--- src/rtl/alu_top.sv ---
`default_nettype none
// ============================================================================
//  Module   : alu_top
//  Purpose  : Registered WIDTH-bit ALU driving the board LEDs. Operands and
//             opcode are sampled on every rising clock edge. The result and
//             the zero and carry flags are registered and held until the
//             next edge. There is no handshake, and a new result appears
//             every cycle.
//  Ports    : clk     - system clock, all state on rising edge
//             rst_n   - synchronous active-low reset
//             A, B    - WIDTH-bit unsigned operands
//             opcode  - 3-bit operation select
//                       (ADD SUB AND OR XOR NOT SHL SHR)
//             led     - registered WIDTH-bit result
//             z       - registered zero flag (result all zero)
//             c       - registered carry / borrow / shift-out flag
//  Revision : 1.0  initial release
// ============================================================================
module alu_top #(
    parameter int WIDTH = 4
) (
    input  logic             clk,
    input  logic             rst_n,
    input  logic [WIDTH-1:0] A,
    input  logic [WIDTH-1:0] B,
    input  logic [2:0]       opcode,
    output logic [WIDTH-1:0] led,
    output logic             z,
    output logic             c
);

    localparam logic [2:0] c_op_add = 3'b000;
    localparam logic [2:0] c_op_sub = 3'b001;
    localparam logic [2:0] c_op_and = 3'b010;
    localparam logic [2:0] c_op_or  = 3'b011;
    localparam logic [2:0] c_op_xor = 3'b100;
    localparam logic [2:0] c_op_not = 3'b101;
    localparam logic [2:0] c_op_shl = 3'b110;
    localparam logic [2:0] c_op_shr = 3'b111;

    logic [WIDTH-1:0] w_y;
    logic             w_c;
    logic             w_z;
    logic [WIDTH:0]   w_sum;

    logic [WIDTH-1:0] r_led;
    logic             r_z;
    logic             r_c;

    // The operands come straight from switches and buttons. They are
    // captured directly, without a synchroniser, so that the result still
    // appears one edge later. The output register is the only state.
    // A one-bit-wider add exposes the carry out of the MSB.
    assign w_sum = {1'b0, A} + {1'b0, B};

    always_comb begin
        w_y = '0;
        w_c = 1'b0;
        case (opcode)
            c_op_add: begin
                w_y = w_sum[WIDTH-1:0];
                w_c = w_sum[WIDTH];
            end
            c_op_sub: begin
                w_y = A - B;
                w_c = (A < B);   // borrow
            end
            c_op_and: w_y = A & B;
            c_op_or:  w_y = A | B;
            c_op_xor: w_y = A ^ B;
            c_op_not: w_y = ~A;
            c_op_shl: begin
                w_y = {A[WIDTH-2:0], 1'b0};
                w_c = A[WIDTH-1];
            end
            c_op_shr: begin
                w_y = {1'b0, A[WIDTH-1:1]};
                w_c = A[0];
            end
            default: begin
                w_y = '0;
                w_c = 1'b0;
            end
        endcase
    end

    // The zero flag looks only at the result bits and never at the carry.
    assign w_z = (w_y == '0);

    always_ff @(posedge clk) begin
        if (!rst_n) begin
            r_led <= '0;
            r_z   <= 1'b0;
            r_c   <= 1'b0;
        end else begin
            r_led <= w_y;
            r_z   <= w_z;
            r_c   <= w_c;
        end
    end

    assign led = r_led;
    assign z   = r_z;
    assign c   = r_c;

endmodule
`default_nettype wire

--- config.mk ---
export PLATFORM = ihp-sg13g2
export DESIGN_NAME = alu_top
export DESIGN_NICKNAME = d
export VERILOG_FILES = /design/src/rtl/alu_top.sv
export SDC_FILE = /design/constraint.sdc
export NUM_CORES = 1
export LEC_CHECK = 0
export ABC_AREA = 1
export BUFFER_PORTS_ARGS = -buffer_cell sg13g2_buf_2
export CAP_MARGIN = 20
export CORE_AREA = 18 18 81 84
export CTS_CLUSTER_DIAMETER = 50
export DETAILED_ROUTE_END_ITERATION = 6
export DIE_AREA = 0 0 99 102
export HOLD_SLACK_MARGIN = 0.1
export PLACE_DENSITY = 0.52
export SETUP_SLACK_MARGIN = 0.2
export SLEW_MARGIN = 40
export SYNTH_ARGS = -nofsm -noshare
export SYNTH_HDL_FRONTEND = slang
export SYNTH_SLANG_ARGS = --single-unit
--- constraint.sdc ---
create_clock -name clk -period 2.4 [get_ports clk]
set_input_delay 0.24 -clock clk [delete_from_list [all_inputs] [get_ports clk]]
set_output_delay 0.24 -clock clk [all_outputs]
set_load 0.01 [all_outputs]
==> summary.txt, run 1 <==
setup TNS - 0 ps
All-Layer GR Usage - 3.96%
Root Driver - buf_2
Detail Placement HPWL - 2.30 mm
nets - 170
chip width - 99 um
Cell Pwr Density - 174 mW/mm^2
# diodes - 0
synthesized flop and latch total - 6
WP data required - 2430 ps
outcome - complete, no violations
area leader, netlist - dfrbpq_1
Vias per Instance - 5.23
# resized after CTS - 0
Placer Congestion - 0.470
Initial Util - 33.2%
max cap viols - 0
Slew Limit Headroom - 91.9%
CP peak stage delay - 140 ps
Synth Flop Type - dfrbpq_1
Post-synth top cells - 27 x nand2_1, 21 x nor2_1, 15 x nand3_1
CP arrival - 1050 ps
CP Launch Type - input pin
hold path start - rst_n
Die Span Y - 102 um
CTS tree - built
Hold-fix buffers, CTS - 0
setup bufs post-CTS - 0
post-synthesis mux area share - 0%
Period minus WS final - 1020 ps
CTS Buf Count - 3
hold path cells - 3
Worst Hold Path EP - c
Total Wirelength - 2.63 mm
Seq/Total Area, Yosys - 22.1%
io pins - 19
setup violators final - 0
core box area - 0.00401 mm^2
TAP cells - 0
CTS sink count - 6
Congestion Overflow GR - 0
most common cell in the netlist - nand2_1
first-pass GRT wire length - 4.42 mm
RSZ-0062 raised after global routing - no
ANT nets after route - 0
critical path cell sequence - buf_2 -> inv_2 -> nand3_1 -> nand2b_1 -> nand2_1 -> nor3_1 -> nand2_1 -> nor2_1 -> nand2_1 -> nor2_2
Max Buffers Root-to-Sink - 2
largest family of logic cells by synthesized area - simple AND/OR/NAND/NOR gates
Buffers on Ports - 18
fmax - 978 MHz
Post-Syn Area - 0.00133 mm^2
share of cells above drive strength 1 - 25.8%
max-slew violations - 0
Iteration-0 DRC Markers - 44
H-tree levels - 1
period utilization - 42.6%
CP most frequent cell - nand2_1
final hold slack - 284 ps
max-fanout violation count - 0
initial antenna violation count - 0
worst-path fanout max - 5
Ys Warns - 1
Simple-Gate Fraction of Synth Area - 59.5%
xor/xnor share of the synthesized area - 3.27%
routed vias - 810
Rows - 17
critical path's slowest cell - nor3_1
syn_area_per_cell - 10.3 um^2
Layout area overhead - 17.0%
Worst-Margin Slew - 204 ps
number of global-route vias before repair - 801
Hold Violations, Final - 0
Peak supply drop - 0.286 mV
WL/cell - 17.0 um
library cells used by synthesis - 19
Clock transition at path regs - 40 ps
DRC violations left - 0
share of Yosys cell area claimed by the top area cell type - 22.1%
Setup crit end kind - register
die area - 0.0101 mm^2
HP Class - input pin to register
Post-Syn Instances - 129
DR pass1 iterations - 4
static leakage - 157 nW
post-synthesis compound-gate area fraction - 8.17%
largest net degree at the start of global routing - 9
CP Class - input pin to register
Synth area leaders - dfrbpq_1 22%, nand2_1 15%, nor2_1 11%, nand3_1 10%, nand2_2 7.4%
## layout by cell type (no fill, tap or decap), types with 2 or more instances in the layout
master | Yosys | routed
nor3_1 | 4 | 4
buf_2 | 0 | 21
a21oi_1 | 6 | 6
nand2b_1 | 7 | 7
nand2_1 | 27 | 27
dfrbpq_1 | 6 | 6
nand2_2 | 9 | 9
inv_2 | 2 | 2
inv_1 | 11 | 11
o21ai_1 | 6 | 6
nor2_2 | 5 | 5
tiehi | 1 | 6
nand3_1 | 15 | 15
nor2b_1 | 3 | 3
xnor2_1 | 2 | 2
nor2_1 | 21 | 21
## area by class of cell
type / count / area (um^2)
fill: 280 / 2450
tie: 6 / 43.5
timing repair buffer: 18 / 163
inverter: 14 / 85.3
multi-input combinational: 108 / 945
clock buffer: 3 / 27.2
sequential: 6 / 294
## per-layer routing
layer	up-vias	share of wire, %	global-route usage, %	routed length [um]
Metal1	457	-	-	-
Metal2	341	58	11.1	1530
Metal3	12	40	5.35	1050
Metal4	0	1.9	0	51
Metal5	-	0	0	0
## stage by stage
stage | util [%] | area [um^2] | setup WS [ps] | std cells | total power [mW]
final | 38.9 | 1560 | 1380 | 155 | 0.271
after global routing | 38.9 | 1560 | 1260 | 155 | 0.290
after CTS | 38.9 | 1560 | 1380 | 155 | 0.272
after detailed placement | 38.2 | 1530 | 1230 | 152 | 0.227
after global placement | 38.2 | 1530 | 1200 | 152 | 0.228
after floorplan | - | 1370 | 1470 | 134 | 0.199
## worst max-delay path, delay by kind of cell
family	cells	cell delay, ps
buf+inv	2	140
simple gates	8	670
## power by group
| group | internal, mW | switching (mW) | total [mW] |
|---|---|---|---|
| clock network | 0.0245 | 0.0212 | 0.0458 |
| registers | 0.145 | 0.000876 | 0.146 |
| logic | 0.0324 | 0.0476 | 0.0800 |
| total | 0.202 | 0.0696 | 0.271 |
## sequential cells by signal (all words and copies together), names as in the netlist
register,cells
c,1
led,4
z,1
## worst max-delay path by stage
stage,slack [ps],depth (start not counted),end,from
finish,1380,10,z,opcode[2]
global route,1260,11,z,opcode[1]
CTS,1380,10,z,opcode[2]
detailed placement,1230,10,z,opcode[2]
global placement,1200,10,z,opcode[2]
floorplan,1470,9,z,A[0]
## logic make-up after synthesis
| kind of cell | Yosys count |
|---|---|
| buffers and inverters | 14 |
| AO/OA/AOI/OAI | 12 |
| XOR/XNOR | 3 |
| AND/OR/NAND/NOR | 93 |
| flip-flops | 6 |
| other | 1 |
Note: power is estimated with default switching activity, not from simulation.
==> run 2, diff against run 1 <==
==> constraint.sdc (replaced) <==
create_clock -name clk -period 1 [get_ports clk]
set_input_delay 0.1 -clock clk [delete_from_list [all_inputs] [get_ports clk]]
set_output_delay 0.1 -clock clk [all_outputs]
set_load 0.01 [all_outputs]
==> run 2 against run 1 <==
  * Via count increased by 8.8%
  * Critical path depth down 2
  * Core utilization is 8.9 points higher
  * Clock-buffer cell count stayed put
  * Combinational power rose to 3.2 times the previous value
  * Global-route usage up 0.24 points
  * Cell count up 10%
  * Non-clock buffer count up 16
  * Power rose to 2.6 times the previous value
  * Routed wire length increased by 13%
  * Die area is the same
  * Largest power group unchanged
==> summary.txt, run 2 (same netlist as run 1, synthesis figures left out) <==
first-pass GRT wire length - 4.82 mm (+9.1%)
setup violators final - 0 (unchanged)
Placer Congestion - 0.456 (-3.2%)
Hold-fix buffers, CTS - 0 (unchanged)
Congestion Overflow GR - 0 (unchanged)
largest net degree at the start of global routing - 9 (unchanged)
Clock power frac - 15.5% (-1.4 points)
Hold Violations, Final - 0 (unchanged)
WP data required - 1030 ps (-1400 ps)
Cell Pwr Density - 373 mW/mm^2 (+110%)
Worst-Margin Slew - 158 ps (-45.6 ps)
cell count after placement - 160 (+5.3%)
Non-Filler Instances - 171 (+10%)
max-slew violations - 0 (unchanged)
max FFs per register - 4 (unchanged)
crit path to - z
DRC violations left - 0 (unchanged)
critical path's slowest cell - nor2b_2
Pint - 0.531 mW (+160%)
post-route cell area - 0.00192 mm^2 (+23%)
net switching power - 0.184 mW (+160%)
Total Wirelength - 2.98 mm (+13%)
Clock transition at path regs - 40 ps (about the same)
Initial Util - 33.2% (unchanged)
io pins - 19 (unchanged)
Rows - 17 (unchanged)
Max Buffers Root-to-Sink - 2 (unchanged)
core box area - 0.00401 mm^2 (unchanged)
outcome - complete, no violations
number of global-route vias before repair - 884 (+10%)
total power - 0.715 mW (+160%)
CP Class - input pin to register
Flop pwr share - 48.8% (-4.8 points)
Place WS - -24.1 ps (-1260 ps)
CP Launch Point - opcode[1]
Peak supply drop - 0.922 mV (+220%)
initial antenna violation count - 0 (unchanged)
CP peak stage delay - 130 ps (about the same)
DR pass1 iterations - 4 (unchanged)
Vias per Instance - 5.15 (-1.4%)
nets - 186 (+9.4%)
Detail Placement HPWL - 2.42 mm (+5.2%)
share of cells above drive strength 1 - 35.1% (+9.3 points)
Die Span Y - 102 um (unchanged)
HP Class - input pin to register
ANT nets after route - 0 (unchanged)
routed vias - 881 (+8.8%)
worst-path fanout max - 8 (+3)
CP most frequent cell - buf_4
CTS tree - built
Period minus WS final - 766 ps
Util after Layout - 47.8% (+8.9 points)
max cap viols - 0 (unchanged)
CTS sink count - 6 (unchanged)
CP arrival - 800 ps (-250 ps)
Logic pwr share - 35.6% (+6.1 points)
CTS Buf Count - 3 (unchanged)
TAP cells - 0 (unchanged)
Sw Share - 25.8% (+0.11 points)
RSZ-0062 raised after global routing - yes
area post-placement - 0.00159 mm^2 (+3.8%)
critical path cell sequence - buf_4 -> nand3_1 -> buf_4 -> o21ai_1 -> nor3_2 -> nor2b_2 -> nand2_2 -> nor2_2
All-Layer GR Usage - 4.20% (+0.24 points)
static leakage - 140 nW (-11%)
commonest non-fill, non-tap cells in the layout - 20 x nand2_1, 17 x nor2_1, 16 x nand2_2, 15 x nand3_1, 15 x buf_1
max-fanout violation count - 0 (unchanged)
chip width - 99 um (unchanged)
period utilization - 76.6%
Root Driver - buf_2
WL/cell - 17.4 um (+2.5%)
Layout area overhead - 43.9%
fmax - 1310 MHz
die area - 0.0101 mm^2 (unchanged)
Setup crit end kind - register
# diodes - 0 (unchanged)
commonest non-fill, non-tap cell in the layout - nand2_1
CP Launch Type - input pin
H-tree levels - 1 (unchanged)
Buffers on Ports - 18 (unchanged)
final hold slack - 156 ps (-128 ps)
Iteration-0 DRC Markers - 57 (+30%)
Final WS setup - 234 ps (-1140 ps)
Slew Limit Headroom - 93.7% (+1.8 points)
setup TNS - 0 ps (unchanged)
==> run 2: changes by cell type in the layout (fill, tap and decap cells not counted), moves of 4 or more <==
| cell | change |
|---|---|
| buf_1 | +15 |
| buf_2 | -7 |
| nand2_1 | -7 |
| nand2_2 | +7 |
| nor2_1 | -4 |
| nor2_2 | +4 |
==> run 2: timing repair <==
item | in CTS | in global routing
resized for setup | 6 | 27
setup buffers | 5 | 3
pin swaps | 6 | 19
setup endpoints to repair | 1 | 4
==> run 2: how the worst min path moves through the flow <==
| stage | endpoint | slack (ps) | start | cells after the start |
|---|---|---|---|---|
| 2_1_floorplan | c | 190 | rst_n | 2 |
| 3_3_place_gp | c | 310 | rst_n | 3 |
| 3_5_place_dp | c | 310 | rst_n | 3 |
| 4_1_cts | c | 160 | rst_n | 3 |
| 5_1_grt | c | 170 | rst_n | 3 |
| 6_report | c | 160 | rst_n | 3 |
==> run 2: cell type report <==
class / count / area, um^2
Sequential cell: 6 / 294
Inverter: 14 / 96.2
Multi-Input combinational cell: 108 / 1020
Clock buffer: 3 / 27.2
Tie cell: 6 / 43.5
Fill cell: 267 / 2090
Timing Repair Buffer: 34 / 435
==> run 2: critical path, delay by kind of cell <==
kind | cells | cell delay [ps]
AOI/OAI and AO/OA | 1 | 70
and+or+nand+nor | 5 | 420
buffers and inverters | 2 | 190
==> run 2: power groups by stage <==
| stage | sequential, mW | clock [mW] | combinational (mW) |
|---|---|---|---|
| after floorplan | 0.357 | 0 | 0.120 |
| after global placement | 0.353 | 0 | 0.200 |
| after detailed placement | 0.353 | 0 | 0.201 |
| after CTS | 0.349 | 0.113 | 0.212 |
| after global routing | 0.350 | 0.123 | 0.286 |
| final | 0.349 | 0.111 | 0.255 |
==> run 2: per-layer routing <==
layer   vias to the layer above  global-route usage, %  wire length, um
Metal1                      491                      -                -
Metal2                      373                   11.4             1740
Metal3                       17                   5.95             1150
Metal4                        0                      0               86
Metal5                        -                      0                0
